$ cat src/rtl/blink_pkg.sv
// Shared definitions for the LED blink path: one-hot rate codes, FSM state
// encodings and the rate legality check used by every consumer of the code.
package blink_pkg;

    localparam int RATE_W = 4;

    typedef logic [RATE_W-1:0] rate_t;

    localparam rate_t RATE_SLOW = 4'b0001;
    localparam rate_t RATE_MID  = 4'b0010;
    localparam rate_t RATE_FAST = 4'b0100;

    typedef enum logic [1:0] {
        ST_IDLE = 2'b00,
        ST_ON   = 2'b01,
        ST_OFF  = 2'b10
    } state_e;

    function automatic logic rate_legal(input rate_t rate);
        return (rate == RATE_SLOW) || (rate == RATE_MID) || (rate == RATE_FAST);
    endfunction

endpackage

$ cat src/rtl/blink_rate_decode.sv
// Maps a one-hot rate code to its legality and half-period in ticks.
// Illegal codes report the slow half-period so callers always get a bound.
module blink_rate_decode
    import blink_pkg::*;
#(
    parameter int BASE_HALF = 8,
    parameter int CNT_W     = 4
) (
    input  rate_t              rate_i,
    output logic               legal_o,
    output logic [CNT_W-1:0]   half_period_o
);

    localparam logic [CNT_W-1:0] HALF_SLOW = CNT_W'(BASE_HALF);
    localparam logic [CNT_W-1:0] HALF_MID  = CNT_W'(BASE_HALF / 2);
    localparam logic [CNT_W-1:0] HALF_FAST = CNT_W'(BASE_HALF / 4);

    always_comb begin
        legal_o = rate_legal(rate_i);
        case (rate_i)
            RATE_MID:  half_period_o = HALF_MID;
            RATE_FAST: half_period_o = HALF_FAST;
            default:   half_period_o = HALF_SLOW;
        endcase
    end

endmodule

$ cat src/rtl/dffr.sv
// Team flop: W-bit register with synchronous active-high reset to RST_VAL.
module dffr #(
    parameter int           W       = 1,
    parameter logic [W-1:0] RST_VAL = '0
) (
    input  logic         clk,
    input  logic         rst,
    input  logic [W-1:0] d,
    output logic [W-1:0] q
);

    // NOTE: non-blocking so every flop in the design samples pre-edge values.
    always_ff @(posedge clk) begin
        if (rst) begin
            q <= RST_VAL;
        end else begin
            q <= d;
        end
    end

endmodule

$ cat src/rtl/blink_generator.sv
// 50% duty LED blinker driven by a one-hot rate code and a slow tick.
// Rate changes are staged in pend_rate and take effect only at phase edges.
module blink_generator
    import blink_pkg::*;
#(
    parameter int BASE_HALF = 8,
    parameter int CNT_W     = 4
) (
    input  logic  clk,
    input  logic  rst,
    input  logic  tick,
    input  logic  enable,
    input  rate_t rate,
    output logic  led,
    output logic  blink_pulse,
    output logic  rate_err,
    output rate_t active_rate
);

    localparam logic [CNT_W-1:0] HALF_SLOW = CNT_W'(BASE_HALF);

    logic [1:0]       state_bits_q;
    state_e           state_q, state_d;
    logic [CNT_W-1:0] cnt_q, cnt_d;
    logic             led_q, led_d;
    logic             pulse_q, pulse_d;
    logic             err_q, err_d;
    rate_t            pend_q, pend_d;
    rate_t            active_q, active_d;

    logic             in_legal;
    logic [CNT_W-1:0] in_half;
    logic             act_legal;
    logic [CNT_W-1:0] act_half;
    logic [CNT_W-1:0] cnt_last;
    logic             phase_done;

    blink_rate_decode #(
        .BASE_HALF (BASE_HALF),
        .CNT_W     (CNT_W)
    ) u_in_decode (
        .rate_i        (rate),
        .legal_o       (in_legal),
        .half_period_o (in_half)
    );

    blink_rate_decode #(
        .BASE_HALF (BASE_HALF),
        .CNT_W     (CNT_W)
    ) u_act_decode (
        .rate_i        (active_q),
        .legal_o       (act_legal),
        .half_period_o (act_half)
    );

    // State register and datapath flops.
    dffr #(.W(2), .RST_VAL(ST_IDLE)) u_state_ff (
        .clk (clk), .rst (rst), .d (state_d), .q (state_bits_q)
    );
    dffr #(.W(CNT_W), .RST_VAL('0)) u_cnt_ff (
        .clk (clk), .rst (rst), .d (cnt_d), .q (cnt_q)
    );
    dffr #(.W(1), .RST_VAL(1'b0)) u_led_ff (
        .clk (clk), .rst (rst), .d (led_d), .q (led_q)
    );
    dffr #(.W(1), .RST_VAL(1'b0)) u_pulse_ff (
        .clk (clk), .rst (rst), .d (pulse_d), .q (pulse_q)
    );
    dffr #(.W(1), .RST_VAL(1'b0)) u_err_ff (
        .clk (clk), .rst (rst), .d (err_d), .q (err_q)
    );
    dffr #(.W(RATE_W), .RST_VAL(RATE_SLOW)) u_pend_ff (
        .clk (clk), .rst (rst), .d (pend_d), .q (pend_q)
    );
    dffr #(.W(RATE_W), .RST_VAL(RATE_SLOW)) u_active_ff (
        .clk (clk), .rst (rst), .d (active_d), .q (active_q)
    );

    assign state_q = state_e'(state_bits_q);

    // active_q is legal by construction; the fallback keeps the bound sane anyway.
    // Subtracting at CNT_W bits also covers BASE_HALF == 2**CNT_W.
    assign cnt_last   = (act_legal ? act_half : HALF_SLOW) - CNT_W'(1);
    assign phase_done = tick && (cnt_q == cnt_last);

    // Next-state logic for every register.
    always_comb begin
        // NOTE: defaults first so no path leaves a _d unassigned (no latch).
        state_d  = state_q;
        cnt_d    = cnt_q;
        led_d    = led_q;
        pulse_d  = 1'b0;
        active_d = active_q;
        pend_d   = in_legal ? rate : pend_q;
        err_d    = ~in_legal;

        if (!enable) begin
            state_d = ST_IDLE;
            cnt_d   = '0;
            led_d   = 1'b0;
        end else begin
            case (state_q)
                ST_IDLE: begin
                    state_d  = ST_ON;
                    cnt_d    = '0;
                    led_d    = 1'b1;
                    pulse_d  = 1'b1;
                    active_d = pend_q;
                end
                ST_ON: begin
                    if (phase_done) begin
                        state_d  = ST_OFF;
                        cnt_d    = '0;
                        led_d    = 1'b0;
                        active_d = pend_q;
                    end else if (tick) begin
                        cnt_d = cnt_q + CNT_W'(1);
                    end
                end
                ST_OFF: begin
                    if (phase_done) begin
                        state_d  = ST_ON;
                        cnt_d    = '0;
                        led_d    = 1'b1;
                        pulse_d  = 1'b1;
                        active_d = pend_q;
                    end else if (tick) begin
                        cnt_d = cnt_q + CNT_W'(1);
                    end
                end
                default: begin
                    state_d = ST_IDLE;
                    cnt_d   = '0;
                    led_d   = 1'b0;
                end
            endcase
        end
    end

    // Outputs come straight from flops so the LED pin never sees comb glitches.
    always_comb begin
        led         = led_q;
        blink_pulse = pulse_q;
        rate_err    = err_q;
        active_rate = active_q;
    end

endmodule

$ cat config.mk
export PLATFORM = ihp-sg13g2
export DESIGN_NAME = blink_generator
export DESIGN_NICKNAME = d
export VERILOG_FILES = /design/src/rtl/blink_pkg.sv /design/src/rtl/blink_rate_decode.sv /design/src/rtl/dffr.sv /design/src/rtl/blink_generator.sv
export SDC_FILE = /design/constraint.sdc
export NUM_CORES = 1
export LEC_CHECK = 0
export ABC_AREA = 1
export BUFFER_PORTS_ARGS = -buffer_cell sg13g2_buf_2
export CAP_MARGIN = 10
export CORE_AREA = 22 22 85 88
export CTS_CLUSTER_SIZE = 6
export DETAILED_ROUTE_END_ITERATION = 12
export DIE_AREA = 0 0 107 110
export PLACE_DENSITY_LB_ADDON = 0.08
export SETUP_SLACK_MARGIN = 0.02
export SYNTH_ARGS = -nofsm -noshare
export SYNTH_HDL_FRONTEND = slang
export SYNTH_SLANG_ARGS = --single-unit
export TNS_END_PERCENT = 1
$ cat constraint.sdc
create_clock -name clk -period 1.2 [get_ports clk]
set_input_delay 0.06 -clock clk [delete_from_list [all_inputs] [get_ports clk]]
set_output_delay 0.06 -clock clk [all_outputs]
set_load 0.1 [all_outputs]
Yosys cells after proc, flatten, opt, wreduce, memory -nomap -nowiden:

Cells that the tools add are included.

* mux-type cells: 12
* add/sub/neg operators: 2
* bitwise operators: 3
* eq/ne operators: 12
* reductions and logical operators: 12

Operators with widths (number)
* $pmux W4 S2: 2
* $eq A4 B1 Y1 const B: 2
* $eq A4 B2 Y1 const B: 2
* $eq A4 B3 Y1 const B: 2
* $mux W4: 2
* $pmux W2 S3: 1
* $add A4 B1 Y4 const B: 1
* $eq A4 B4 Y1: 1
* $logic_or A1 B1 Y1: 4
* $mux W2: 2
* $ne A2 B2 Y1 const B: 2
* $reduce_or A2 Y1: 2
* $reduce_or A4 Y1: 1
* $sub A4 B1 Y4 const B: 1
* $mux W1: 3
* $not A1 Y1: 3
* $pmux W1 S3: 1
* $reduce_and A3 Y1: 1
* $eq A2 B1 Y1 const B: 1
* $eq A2 B2 Y1 const B: 1
* $logic_not A2 Y1: 1
* $ne A2 B1 Y1 const B: 1
* $pmux W1 S2: 1
* $reduce_and A2 Y1: 1
* 2 further kinds: 2

* bits of input ports: 8
* output and inout bits: 7
* register bits after elaboration: 17
* word-level logic and storage cells: 48

Logic depth before layout (Yosys ltp):

Gate-level depths: netlist of the first run.

* depth in word-level cells: 9
* gate-level depth with buffers: 10
* mapped depth without buffers: 10

Modules after synthesis:

Synthesis of the first run repeated with hierarchy kept, for this count alone.

* cell total of the unflattened synthesis: 214
* area total of the unflattened synthesis: 2456.7 µm²

Modules (own cells, without submodules)
* blink_generator: area an instance 967.1 µm², instances 1, seq. area each 0.0 µm², cells each 122
* dffr at u_active_ff ...: area an instance 286.7 µm², instances 2, seq. area each 196.0 µm², cells each 14
* blink_rate_decode: area an instance 137.9 µm², instances 2, seq. area each 0.0 µm², cells each 16
* dffr at u_cnt_ff: area an instance 275.8 µm², instances 1, seq. area each 196.0 µm², cells each 13
* dffr at u_err_ff ...: area an instance 74.4 µm², instances 3, seq. area each 49.0 µm², cells each 4
* dffr at u_state_ff: area an instance 141.5 µm², instances 1, seq. area each 98.0 µm², cells each 7

Least setup slack after synthesis of the first run:

Ideal clock, no wire load.

* kind: reg2reg
* from: register u_active_ff.q[1]
* to: register u_active_ff.q[1]
* stages on the path, launching flop included: 9
* period minus slack after synthesis: 1.356 ns
* slack: -0.156 ns
* library setup time: 0.119 ns
* data required time: 1.081 ns
* buffers on the path: 0
* arrival time: 1.237 ns
* cells stage by stage: dfrbpq_1 xor2_1 nand3_1 nand2_2 nand2_2 a21oi_2 nand2_2 nand2b_1 nor2b_2

* cells in the longest elaborated chain, start to end: 9
* elaborated cells between the ends (all ways): 12
* classes of those cells: add/sub: 1; eq/ne: 5; mux: 2; reduce/logical: 4

RTL lines
* from (decl): RTL line dffr.sv:9 `output logic [W-1:0] q`
* from (signal assigned): RTL line dffr.sv:15 `q <= RST_VAL;`
* from (signal assigned): RTL line dffr.sv:17 `q <= d;`
* parallel branches: the longest is 3 deep, another holds $eq A4 B3 Y1
* $mux W4 *: RTL line blink_generator.sv:83 `assign cnt_last = (act_legal ? act_half : HALF_SLOW) - CNT_W'(1);`
* $sub A4 B1 Y4 *: RTL line blink_generator.sv:83
* $eq A4 B4 Y1 *: RTL line blink_generator.sv:84 `assign phase_done = tick && (cnt_q == cnt_last);`
* $logic_and A1 B1 Y1 *: RTL line blink_generator.sv:84
* $ne A2 B1 Y1 (no line) *
* $reduce_and A3 Y1 (no line) *

Mark *: on every way between the ends.
A chain may end at the register's enable or synchronous reset.

Worst setup path in the final report of the first run:

* from: register u_active_ff.q[3]
* to: register u_active_ff.q[3]

The elaborated chain is that of the path after synthesis.

==> flow_metrics.env, run 1 <==
export IMPL_outcome="complete, no violations"
export IMPL_p_per_area_nw_per_um2=618.1
export IMPL_grt_pass1_vias=654
export IMPL_grt_max_degree=9
export IMPL_yosysWarnings=1
export IMPL_hpwl_um=1760
export IMPL_drt_wl_total_um=2206
export IMPL_grt_use_metal4_pct=0
export IMPL_holdCritStartpoint="rst"
export IMPL_syn_inst=96
export IMPL_drtAntennaViolNets=0
export IMPL_num_rows=17
export IMPL_place_ws_ns=0.1293
export IMPL_power_mw=1.130
export IMPL_clockPowerShare_pct=20.5
export IMPL_slew_viol_final=0
export IMPL_holdPathEnd="u_pend_ff.q[3]$_SDFFE_PP0P_"
export IMPL_drv_cap=0
export IMPL_yosysSeqAreaShare_pct=52.62
export IMPL_metal2_usage_pct=7.721
export IMPL_start_util_pct=36.87
export IMPL_synth_ff_latch_count=16
export IMPL_drv_fanout=0
export IMPL_coreArea_um2=4041
export IMPL_fmax_ghz=0.9141
export IMPL_grt_total_usage_pct=3.055
export IMPL_cp_start_kind="register"
export IMPL_synth_avg_cell_area_um2=15.52
export IMPL_drt_iter0_drc=24
export IMPL_yosysUniqueCellTypes=19
export IMPL_skew_ns=0.004575
export IMPL_seq_area_um2=791.1
export IMPL_io_pins=15
export IMPL_timing_rr_end="u_active_ff.q[3]$_SDFFE_PP0P_"
export IMPL_p_comb_share_pct=12.8
export IMPL_dr_pass1_iters=4
export IMPL_crit_arrival_ns=1.16
export IMPL_top_usage_layer="Metal2"
export IMPL_fin_nets=142
export IMPL_die_h_um=110
export IMPL_cts_clk_slew_worst_paths_ns=0.06
export IMPL_yosys_area_top_type="dfrbpq_1"
export IMPL_ir_drop_v=0.003729
export IMPL_setup_ws_ns=0.1060
export IMPL_internal_power_uw=896.8
export IMPL_rsz0062_at_grt="yes"
export IMPL_tns_ns=0
export IMPL_grt_first_pass_wirelength_um=3643
export IMPL_slew_headroom_pct=89.89
export IMPL_numCtsBuffers=5
export IMPL_gp_congestion=0.4713
export IMPL_cts_sinks=16
export IMPL_syn_to_final_growth_pct=22.78
export IMPL_vias=607
export IMPL_grt_util_metal3_pct=4.809
export IMPL_drc=0
export IMPL_cts_tree="done"
export IMPL_cts_root_buf="buf_2"
export IMPL_rrSetupSlack_ns=0.11
export IMPL_p_leak_nw=140.8
export IMPL_taps=0
export IMPL_diodes=0
export IMPL_tightest_slew_ns=0.2536
export IMPL_drive_gt1_share_pct=30.37
export IMPL_pwr_share_seq_pct=66.8
export IMPL_grt_overflow=0
export IMPL_fill_cells=266
export IMPL_synthTopCellsByArea="dfrbpq_1 53%, nand3_1 6.1%, inv_1 5.1%"
export IMPL_clk_latency_ns=0.19
export IMPL_period_needed_ns=1.094
export IMPL_routedWlPerCell_um=16.34
export IMPL_required_ns=1.26
export IMPL_synthDominantCellAreaShare_pct=52.62
export IMPL_die_area_um2=11770
export IMPL_cts_buffer_depth=2
export IMPL_cts_htree_levels=2
export IMPL_fp_dieW_um=107
export IMPL_multi_input_comb_area_um2=626.0
export IMPL_finalHoldViolations=0
export IMPL_syn_area_um2=1490
export IMPL_vias_per_cell=4.496
export IMPL_r2r_start="u_active_ff.q[3]$_SDFFE_PP0P_"
export IMPL_crit_path_end_kind="register"
export IMPL_port_buffers=14
export IMPL_reg2regPathDepth=9
export IMPL_crit_fanout=6
export IMPL_antenna_found_initial=0
export IMPL_p_switching_uw=233.4
export IMPL_switching_share_pct=20.65
export IMPL_holdPathStages=2
export IMPL_critical_path_class="reg2reg"
export IMPL_finalSetupViolCount=0
export IMPL_fin_cells=135
export IMPL_hold_buffers=0
export IMPL_dp_cells=125
export IMPL_min_period_over_period_pct=91.17
export IMPL_hp_class="in2reg"
## layout by cell type, fill, tap and decap left out
cell,n
dfrbpq_2,4
inv_4,1
buf_2,19
buf_1,5
nor3_1,2
nand2_1,8
nand2b_1,3
nor2b_2,4
inv_1,14
xor2_1,1
nand2_2,8
o21ai_1,6
a21oi_2,1
nor2_1,7
nor2_2,3
and3_1,1
tiehi,16
xnor2_1,3
a21oi_1,6
dfrbpq_1,12
nand3_1,10
nor3_2,1
## worst max-delay path by stage
stage	depth (start not counted)	start	slack (ns)	end
6_report	9	u_active_ff.q[3]$_SDFFE_PP0P_	0.11	u_active_ff.q[3]$_SDFFE_PP0P_
5_1_grt	8	u_active_ff.q[1]$_SDFFE_PP0P_	0.006	u_active_ff.q[3]$_SDFFE_PP0P_
4_1_cts	9	u_active_ff.q[3]$_SDFFE_PP0P_	0.11	u_active_ff.q[3]$_SDFFE_PP0P_
3_5_place_dp	9	u_active_ff.q[3]$_SDFFE_PP0P_	0.13	u_active_ff.q[3]$_SDFFE_PP0P_
3_3_place_gp	9	u_active_ff.q[3]$_SDFFE_PP0P_	0.13	u_active_ff.q[3]$_SDFFE_PP0P_
2_1_floorplan	8	u_active_ff.q[1]$_SDFFE_PP0P_	0.04	u_active_ff.q[1]$_SDFFE_PP0P_
## routing by layer
layer / wire length (µm) / up-vias / share of wire (%)
Metal1: - / 376 / -
Metal2: 1285 / 229 / 58
Metal5: 0 / - / 0
Metal3: 913 / 2 / 41
Metal4: 6 / 0 / 0.27
## stage by stage
step	utilization [%]	hold WS, ns	instance area [µm²]
floorplan	-	0.1159	1606
finish	45.26	0.02216	1829
global route	45.26	0.01805	1829
detailed placement	42.88	0.2206	1733
CTS	44.54	0.01531	1800
global placement	42.88	0.2205	1733
## cell usage after synthesis
cell,instances
inv_1,14
nand2_1,10
nand3_1,10
nor3_1,2
nor2b_2,4
nand2_2,6
and3_1,1
dfrbpq_1,16
a21oi_2,1
nor3_2,1
nor2_2,2
tiehi,1
nor2_1,8
xnor2_1,3
nand2b_1,3
xor2_1,1
o21ai_1,6
a21oi_1,6
inv_2,1
## flip-flops by register name (all words and copies together), names as in the netlist
name           cells
u_active_ff.q      4
u_cnt_ff.q         4
u_pend_ff.q        4
u_state_ff.q       2
u_err_ff.q         1
u_pulse_ff.q       1
## power groups by stage
stage / Combinational (mW) / Sequential, mW / Clock [mW]
after global placement: 0.143 / 0.764 / 0
after detailed placement: 0.142 / 0.765 / 0
final: 0.144 / 0.755 / 0.231
after floorplan: 0.0578 / 0.816 / 0
after global routing: 0.156 / 0.755 / 0.259
after CTS: 0.143 / 0.754 / 0.241
## what timing repair did
item,in CTS,in global routing
hold endpoints to repair,0,0
setup buffers,0,2
endpoints found under the setup margin,0,4
resized for setup,0,4
## final cells by class
type | instances | area share, %
Sequential cell | 16 | 43.25
Clock buffer | 8 | 3.671
Inverter | 15 | 4.762
Timing Repair Buffer | 16 | 7.738
Multi-Input combinational cell | 64 | 34.23
Tie cell | 16 | 6.349
## worst max-delay path, cell delays in order (launching register included)
cell	delay [ns]
dfrbpq_2	0.20
nor2_2	0.10
nand2_2	0.07
nand2_2	0.03
nor2b_2	0.12
nand2_2	0.08
a21oi_2	0.14
nand2_2	0.10
nand2b_1	0.05
nor2b_2	0.10
## cells by family (layout without fill, tap and decap cells)
group / Yosys count / in the layout / share of synthesized area (%)
and+or+nand+nor: 47 / 47 / 29.11
DFF: 16 / 16 / 52.62
buffers and inverters: 15 / 39 / 5.603
AOI/OAI and AO/OA: 13 / 13 / 8.283
xor gates and xnor gates: 4 / 4 / 3.898
other: 1 / 16 / 0.4872
Note: power is estimated with default switching activity, not from simulation.
==> run 2: changes to the inputs <==
--- a/config.mk
+++ b/config.mk
@@ -9,12 +9,14 @@
 export BUFFER_PORTS_ARGS = -buffer_cell sg13g2_buf_2
 export CAP_MARGIN = 10
 export CORE_AREA = 22 22 85 88
+export CTS_BUF_LIST = sg13g2_buf_8 sg13g2_buf_16
 export CTS_CLUSTER_SIZE = 6
 export DETAILED_ROUTE_END_ITERATION = 12
 export DIE_AREA = 0 0 107 110
+export HOLD_SLACK_MARGIN = 0.08
 export PLACE_DENSITY_LB_ADDON = 0.08
 export SETUP_SLACK_MARGIN = 0.02
 export SYNTH_ARGS = -nofsm -noshare
 export SYNTH_HDL_FRONTEND = slang
 export SYNTH_SLANG_ARGS = --single-unit
-export TNS_END_PERCENT = 1
+export TNS_END_PERCENT = 50
==> run 2 against run 1 <==
  * Setup slack got worse by 0.016 ns
  * Sequential power rose by 0.7%
  * Maximum frequency down 1.5%
  * First-iteration DRC count rose by 4.2%
  * Hold slack improved by 0.11 ns
  * Highest routed layer unchanged
==> flow_metrics.env, run 2 (same netlist as run 1, synthesis figures left out) <==
export IMPL_outcome="complete, no violations"
export IMPL_taps=0
export IMPL_reg2regPathDepth=9
export IMPL_cts_tree="done"
export IMPL_clockPowerShare_pct=34.0
export IMPL_cpMaxStageDelayCell="dfrbpq_2"
export IMPL_ir_drop_v=0.005669
export IMPL_drv_fanout=0
export IMPL_gp_congestion=0.4713
export IMPL_fin_nets=143
export IMPL_cp_start_kind="register"
export IMPL_grt_max_degree=9
export IMPL_holdCritStartpoint="rate[1]"
export IMPL_drt_metal2_wl_um=1360
export IMPL_timing_rr_end="u_active_ff.q[1]$_SDFFE_PP0P_"
export IMPL_die_area_um2=11770
export IMPL_numCtsBuffers=5
export IMPL_clk_latency_ns=0.14
export IMPL_wl_metal3_um=932
export IMPL_min_period_over_period_pct=92.51
export IMPL_reg_largest_list="u_active_ff.q (4), u_cnt_ff.q (4), u_pend_ff.q (4)"
export IMPL_holdPathEnd="u_pend_ff.q[1]$_SDFFE_PP0P_"
export IMPL_grt_first_pass_wirelength_um=3787
export IMPL_num_rows=17
export IMPL_fin_cells=136
export IMPL_internal_power_mw=1.107
export IMPL_crit_cells=9
export IMPL_required_ns=1.22
export IMPL_dr_max_layer_used="Metal4"
export IMPL_finalHoldViolations=0
export IMPL_fill_cells=261
export IMPL_vias=629
export IMPL_skew_ns=0.001000
export IMPL_tightest_slew_ns=0.2532
export IMPL_vias_per_cell=4.625
export IMPL_cts_clk_slew_worst_paths_ns=0.02
export IMPL_cts_buffer_depth=2
export IMPL_die_h_um=110
export IMPL_coreArea_um2=4041
export IMPL_crit_arrival_ns=1.13
export IMPL_rrSetupSlack_ns=0.09
export IMPL_rsz0062_at_grt="yes"
export IMPL_cts_root_buf="buf_8"
export IMPL_slowest_delay_ns=0.19
export IMPL_fp_dieW_um=107
export IMPL_drc=0
export IMPL_start_util_pct=36.87
export IMPL_r2r_start="u_active_ff.q[3]$_SDFFE_PP0P_"
export IMPL_final_cell_mix="17 x inv_1, 16 x tiehi, 14 x buf_2"
export IMPL_stdcell_area_um2=1912
export IMPL_antenna_found_initial=0
export IMPL_hp_class="in2reg"
export IMPL_p_comb_share_pct=10.7
export IMPL_drv_cap=0
export IMPL_slew_viol_final=0
export IMPL_dp_cells=125
export IMPL_placed_cell_area_um2=1733
export IMPL_holdPathStages=3
export IMPL_drtAntennaViolNets=0
export IMPL_critical_path_class="reg2reg"
export IMPL_drt_iter0_drc=25
export IMPL_syn_to_final_growth_pct=28.38
export IMPL_grt_total_usage_pct=3.208
export IMPL_finalSetupViolCount=0
export IMPL_switching_share_pct=19.40
export IMPL_grt_overflow=0
export IMPL_port_buffers=14
export IMPL_wl_metal4_um=9
export IMPL_path_buf_inv=0
export IMPL_p_per_area_nw_per_um2=718.0
export IMPL_fmax_ghz=0.9008
export IMPL_dr_pass1_iters=4
export IMPL_p_leak_nw=138.1
export IMPL_io_pins=15
export IMPL_slew_headroom_pct=89.90
export IMPL_hpwl_um=1760
export IMPL_cts_sinks=16
export IMPL_crit_path_end_kind="register"
export IMPL_routedWlPerCell_um=16.93
export IMPL_final_common_cell="inv_1"
export IMPL_period_needed_ns=1.110
export IMPL_p_switching_uw=266.4
export IMPL_drive_gt1_share_pct=30.15
export IMPL_path_common_cell="nand2_2"
export IMPL_crit_fanout=6
export IMPL_grt_pass1_vias=656
export IMPL_cp_top_family="simple AND/OR/NAND/NOR gates"
export IMPL_cts_htree_levels=2
export IMPL_worstPathCellList="nor2_2 > nand2_2 > nand2_2 > nor2b_2 > nand2_2 > a21oi_2 > nand2_2 > nand2b_1 > nor2b_2"
export IMPL_pwr_share_seq_pct=55.3
export IMPL_diodes=0
export IMPL_holdWs_ns=0.1284
export IMPL_drt_wl_total_um=2302
==> run 2: changes by cell type in the layout (fill, tap and decap cells not counted), sizes merged <==
cell         delta
buf             -3
inv             +3
dlygate4sd3     +1
==> run 2: area by class of cell <==
cell class / count / area (µm²) / area share, %
Clock buffer: 5 / 117.9 / 6.167
Timing Repair Buffer: 17 / 157.9 / 8.254
Inverter: 15 / 87.09 / 4.554
Tie cell: 16 / 116.1 / 6.072
Multi-Input combinational cell: 64 / 626.0 / 32.73
Sequential cell: 16 / 791.1 / 41.37
Clock inverter: 3 / 16.33 / 0.8539
==> run 2: metal layers <==
| metal | track usage [%] | vias up |
|---|---|---|
| Metal5 | 0 | - |
| Metal4 | 0 | 0 |
| Metal3 | 4.841 | 6 |
| Metal2 | 8.374 | 243 |
| Metal1 | - | 380 |
==> run 2: worst max-delay path by stage <==
stage / from / endpoint / slack [ns]
6_report: u_active_ff.q[3]$_SDFFE_PP0P_ / u_active_ff.q[1]$_SDFFE_PP0P_ / 0.09
5_1_grt: u_active_ff.q[3]$_SDFFE_PP0P_ / u_active_ff.q[1]$_SDFFE_PP0P_ / -0.008
4_1_cts: u_active_ff.q[3]$_SDFFE_PP0P_ / u_active_ff.q[1]$_SDFFE_PP0P_ / 0.1
3_5_place_dp: u_active_ff.q[3]$_SDFFE_PP0P_ / u_active_ff.q[3]$_SDFFE_PP0P_ / 0.13
3_3_place_gp: u_active_ff.q[3]$_SDFFE_PP0P_ / u_active_ff.q[3]$_SDFFE_PP0P_ / 0.13
2_1_floorplan: u_active_ff.q[1]$_SDFFE_PP0P_ / u_active_ff.q[1]$_SDFFE_PP0P_ / 0.04
==> run 2: what timing repair did <==
item	4_1_cts	5_1_grt
setup buffers	0	2
setup endpoints to repair	0	4
gates resized for setup	0	4
hold endpoints to repair	2	0
hold buffers	1	0
==> run 2: power by group through the flow <==
stage	Combinational (mW)	Sequential, mW	Clock (mW)
after floorplan	0.0578	0.816	0
after global placement	0.143	0.764	0
after detailed placement	0.142	0.765	0
after CTS	0.145	0.759	0.476
after global routing	0.159	0.762	0.497
final	0.147	0.760	0.467
==> run 2: worst register-to-register path, delay by kind of cell (launching register included) <==
family	cells	stage delay, ns
flip-flops	1	0.19
AO/OA/AOI/OAI	1	0.14
AND/OR/NAND/NOR	8	0.68
==> run 2: per-stage QoR <==
step                      total power, mW  setup TNS [ns]  util, %  worst slack, ns
final                               1.373               0    47.33          0.08985
after global routing                1.418       -0.008055    47.33        -0.008055
after CTS                           1.381               0    46.61          0.09516
after detailed placement           0.9069               0    42.88           0.1293
after global placement             0.9069               0    42.88           0.1258
after floorplan                    0.8741               0        -          0.04001
==> run 3: changes to the inputs <==
--- a/config.mk
+++ b/config.mk
@@ -8,11 +8,11 @@
 export ABC_AREA = 1
 export BUFFER_PORTS_ARGS = -buffer_cell sg13g2_buf_2
 export CAP_MARGIN = 10
-export CORE_AREA = 22 22 85 88
+export CORE_AREA = 20 20 83 86
 export CTS_BUF_LIST = sg13g2_buf_8 sg13g2_buf_16
 export CTS_CLUSTER_SIZE = 6
 export DETAILED_ROUTE_END_ITERATION = 12
-export DIE_AREA = 0 0 107 110
+export DIE_AREA = 0 0 103 106
 export HOLD_SLACK_MARGIN = 0.08
 export PLACE_DENSITY_LB_ADDON = 0.08
 export SETUP_SLACK_MARGIN = 0.02
==> constraint.sdc (replaced) <==
create_clock -name clk -period 1.4 [get_ports clk]
set_input_delay 0.07 -clock clk [delete_from_list [all_inputs] [get_ports clk]]
set_output_delay 0.07 -clock clk [all_outputs]
set_load 0.1 [all_outputs]
==> run 3 against run 2 <==
  * Clock skew rose by 0.0013 ns
  * Critical endpoint unchanged
  * Largest power group unchanged
  * Clock power down 18%
  * Count of clock-buffer cells in the layout unchanged
  * Via count is 1.7% higher
  * Highest routed layer unchanged
  * Sequential power shrank 15%
  * Wire length decreased by 3.5%
==> flow_metrics.env, run 3 (same netlist as run 1, synthesis figures left out) <==
export IMPL_outcome="complete, no violations"
export IMPL_grt_max_degree=9
export IMPL_antenna_found_initial=0
export IMPL_rsz0062_at_grt="no"
export IMPL_dp_cells=125
export IMPL_drt_wl_total_um=2222
export IMPL_io_pins=15
export IMPL_diodes=0
export IMPL_crit_fanout=6
export IMPL_finalSetupViolCount=0
export IMPL_drv_cap=0
export IMPL_crit_arrival_ns=1.11
export IMPL_syn_to_final_growth_pct=24.85
export IMPL_skew_ns=0.002320
export IMPL_die_h_um=106
export IMPL_cts_clk_slew_worst_paths_ns=0.02
export IMPL_gp_congestion=0.4697
export IMPL_slew_viol_final=0
export IMPL_grt_pass1_vias=644
export IMPL_die_area_um2=10920
export IMPL_coreArea_um2=3774
export IMPL_fp_dieW_um=103
export IMPL_required_ns=1.42
export IMPL_ir_drop_v=0.003969
export IMPL_p_per_area_nw_per_um2=621.9
export IMPL_p_leak_nw=129.1
export IMPL_drive_gt1_share_pct=25.95
export IMPL_cts_setup_buffers=0
export IMPL_drt_iter0_drc=10
export IMPL_critical_path_class="reg2reg"
export IMPL_reg2regPathDepth=10
export IMPL_holdCritStartpoint="rate[1]"
export IMPL_fin_cells=131
export IMPL_cts_htree_levels=2
export IMPL_numCtsBuffers=5
export IMPL_holdPathEnd="u_pend_ff.q[1]$_SDFFE_PP0P_"
export IMPL_taps=0
export IMPL_grt_overflow=0
export IMPL_drc=0
export IMPL_port_buffers=14
export IMPL_vias=640
export IMPL_min_period_over_period_pct=78.24
export IMPL_drtAntennaViolNets=0
export IMPL_vias_per_cell=4.885
export IMPL_hpwl_um=1738
export IMPL_grt_total_usage_pct=3.352
export IMPL_rrSetupSlack_ns=0.30
export IMPL_start_util_pct=39.47
export IMPL_cp_start_kind="register"
export IMPL_grt_first_pass_wirelength_um=3736
export IMPL_routedWlPerCell_um=16.96
export IMPL_power_mw=1.157
export IMPL_drv_fanout=0
export IMPL_clk_latency_ns=0.14
export IMPL_r2r_start="u_active_ff.q[2]$_SDFFE_PP0P_"
export IMPL_fmax_ghz=0.9130
export IMPL_tns_ns=0
export IMPL_hp_class="in2reg"
export IMPL_cts_buffer_depth=2
export IMPL_final_cell_mix="16 x dfrbpq_1, 16 x tiehi, 14 x inv_1, 14 x buf_2"
export IMPL_cts_sinks=16
export IMPL_slew_headroom_pct=89.65
export IMPL_period_needed_ns=1.095
export IMPL_holdPathStages=3
export IMPL_dr_pass1_iters=4
export IMPL_crit_path_end_kind="register"
export IMPL_tightest_slew_ns=0.2594
export IMPL_reg_largest_list="u_active_ff.q (4), u_cnt_ff.q (4), u_pend_ff.q (4)"
export IMPL_cts_tree="done"
export IMPL_finalHoldViolations=0
export IMPL_timing_rr_end="u_active_ff.q[1]$_SDFFE_PP0P_"
export IMPL_fin_nets=141
export IMPL_cts_root_buf="buf_8"
export IMPL_num_rows=16
==> run 3: final cells by class <==
| cell class | instances | area [µm²] |
|---|---|---|
| fillers | 227 | 1914 |
| inverters | 15 | 83.46 |
| tie cells | 16 | 116.1 |
| flip-flops and latches | 16 | 783.8 |
| clock buffers | 5 | 117.9 |
| multi-input cells | 64 | 615.1 |
| repair buffers | 15 | 143.3 |
==> run 3: stage by stage <==
stage | instance area [µm²] | setup WS [ns] | hold WS (ns) | utilization (%)
6_report | 1860 | 0.3047 | 0.1412 | 49.28
5_1_grt | 1860 | 0.1611 | 0.1566 | 49.28
4_1_cts | 1860 | 0.3015 | 0.1379 | 49.28
3_5_place_dp | 1725 | 0.3165 | 0.2252 | 45.72
3_3_place_gp | 1725 | 0.3254 | 0.2255 | 45.72
2_1_floorplan | 1598 | 0.04389 | 0.1259 | -
==> run 3: per-layer routing <==
layer	global-route usage (%)	routed length, µm
Metal3	5.069	924
Metal5	0	0
Metal2	8.920	1229
Metal4	0	69
==> run 3: critical path: stages (launching register included) <==
cell and delay [ns]:
dfrbpq_1 0.20, inv_2 0.04, nor2_2 0.05, nand2_1 0.05, nand2_1 0.04, nor2b_2 0.12, nand2_2 0.08, a21oi_2 0.13
nand2_2 0.10, nand2b_1 0.05, nor2b_2 0.10
==> run 3: how the worst max path moves through the flow <==
| stage | from | endpoint | slack (ns) | cells past startpoint |
|---|---|---|---|---|
| floorplan | u_active_ff.q[1]$_SDFFE_PP0P_ | u_active_ff.q[1]$_SDFFE_PP0P_ | 0.04 | 8 |
| global placement | u_active_ff.q[3]$_SDFFE_PP0P_ | u_active_ff.q[3]$_SDFFE_PP0P_ | 0.33 | 9 |
| detailed placement | u_active_ff.q[2]$_SDFFE_PP0P_ | u_active_ff.q[3]$_SDFFE_PP0P_ | 0.32 | 10 |
| CTS | u_active_ff.q[2]$_SDFFE_PP0P_ | u_active_ff.q[3]$_SDFFE_PP0P_ | 0.30 | 10 |
| global route | u_active_ff.q[2]$_SDFFE_PP0P_ | u_active_ff.q[3]$_SDFFE_PP0P_ | 0.16 | 10 |
| finish | u_active_ff.q[2]$_SDFFE_PP0P_ | u_active_ff.q[1]$_SDFFE_PP0P_ | 0.30 | 10 |
==> run 3: timing repair <==
item                                   CTS  global route
hold buffers                             1             0
endpoints found under the hold margin    1             0
gates resized for setup                  0             0
==> run 3: power breakdown <==
part | switching (mW) | total, mW | internal, mW
Sequential | 0.00948 | 0.648 | 0.639
Clock | 0.123 | 0.385 | 0.262
Combinational | 0.0860 | 0.123 | 0.0372
Total | 0.219 | 1.16 | 0.938
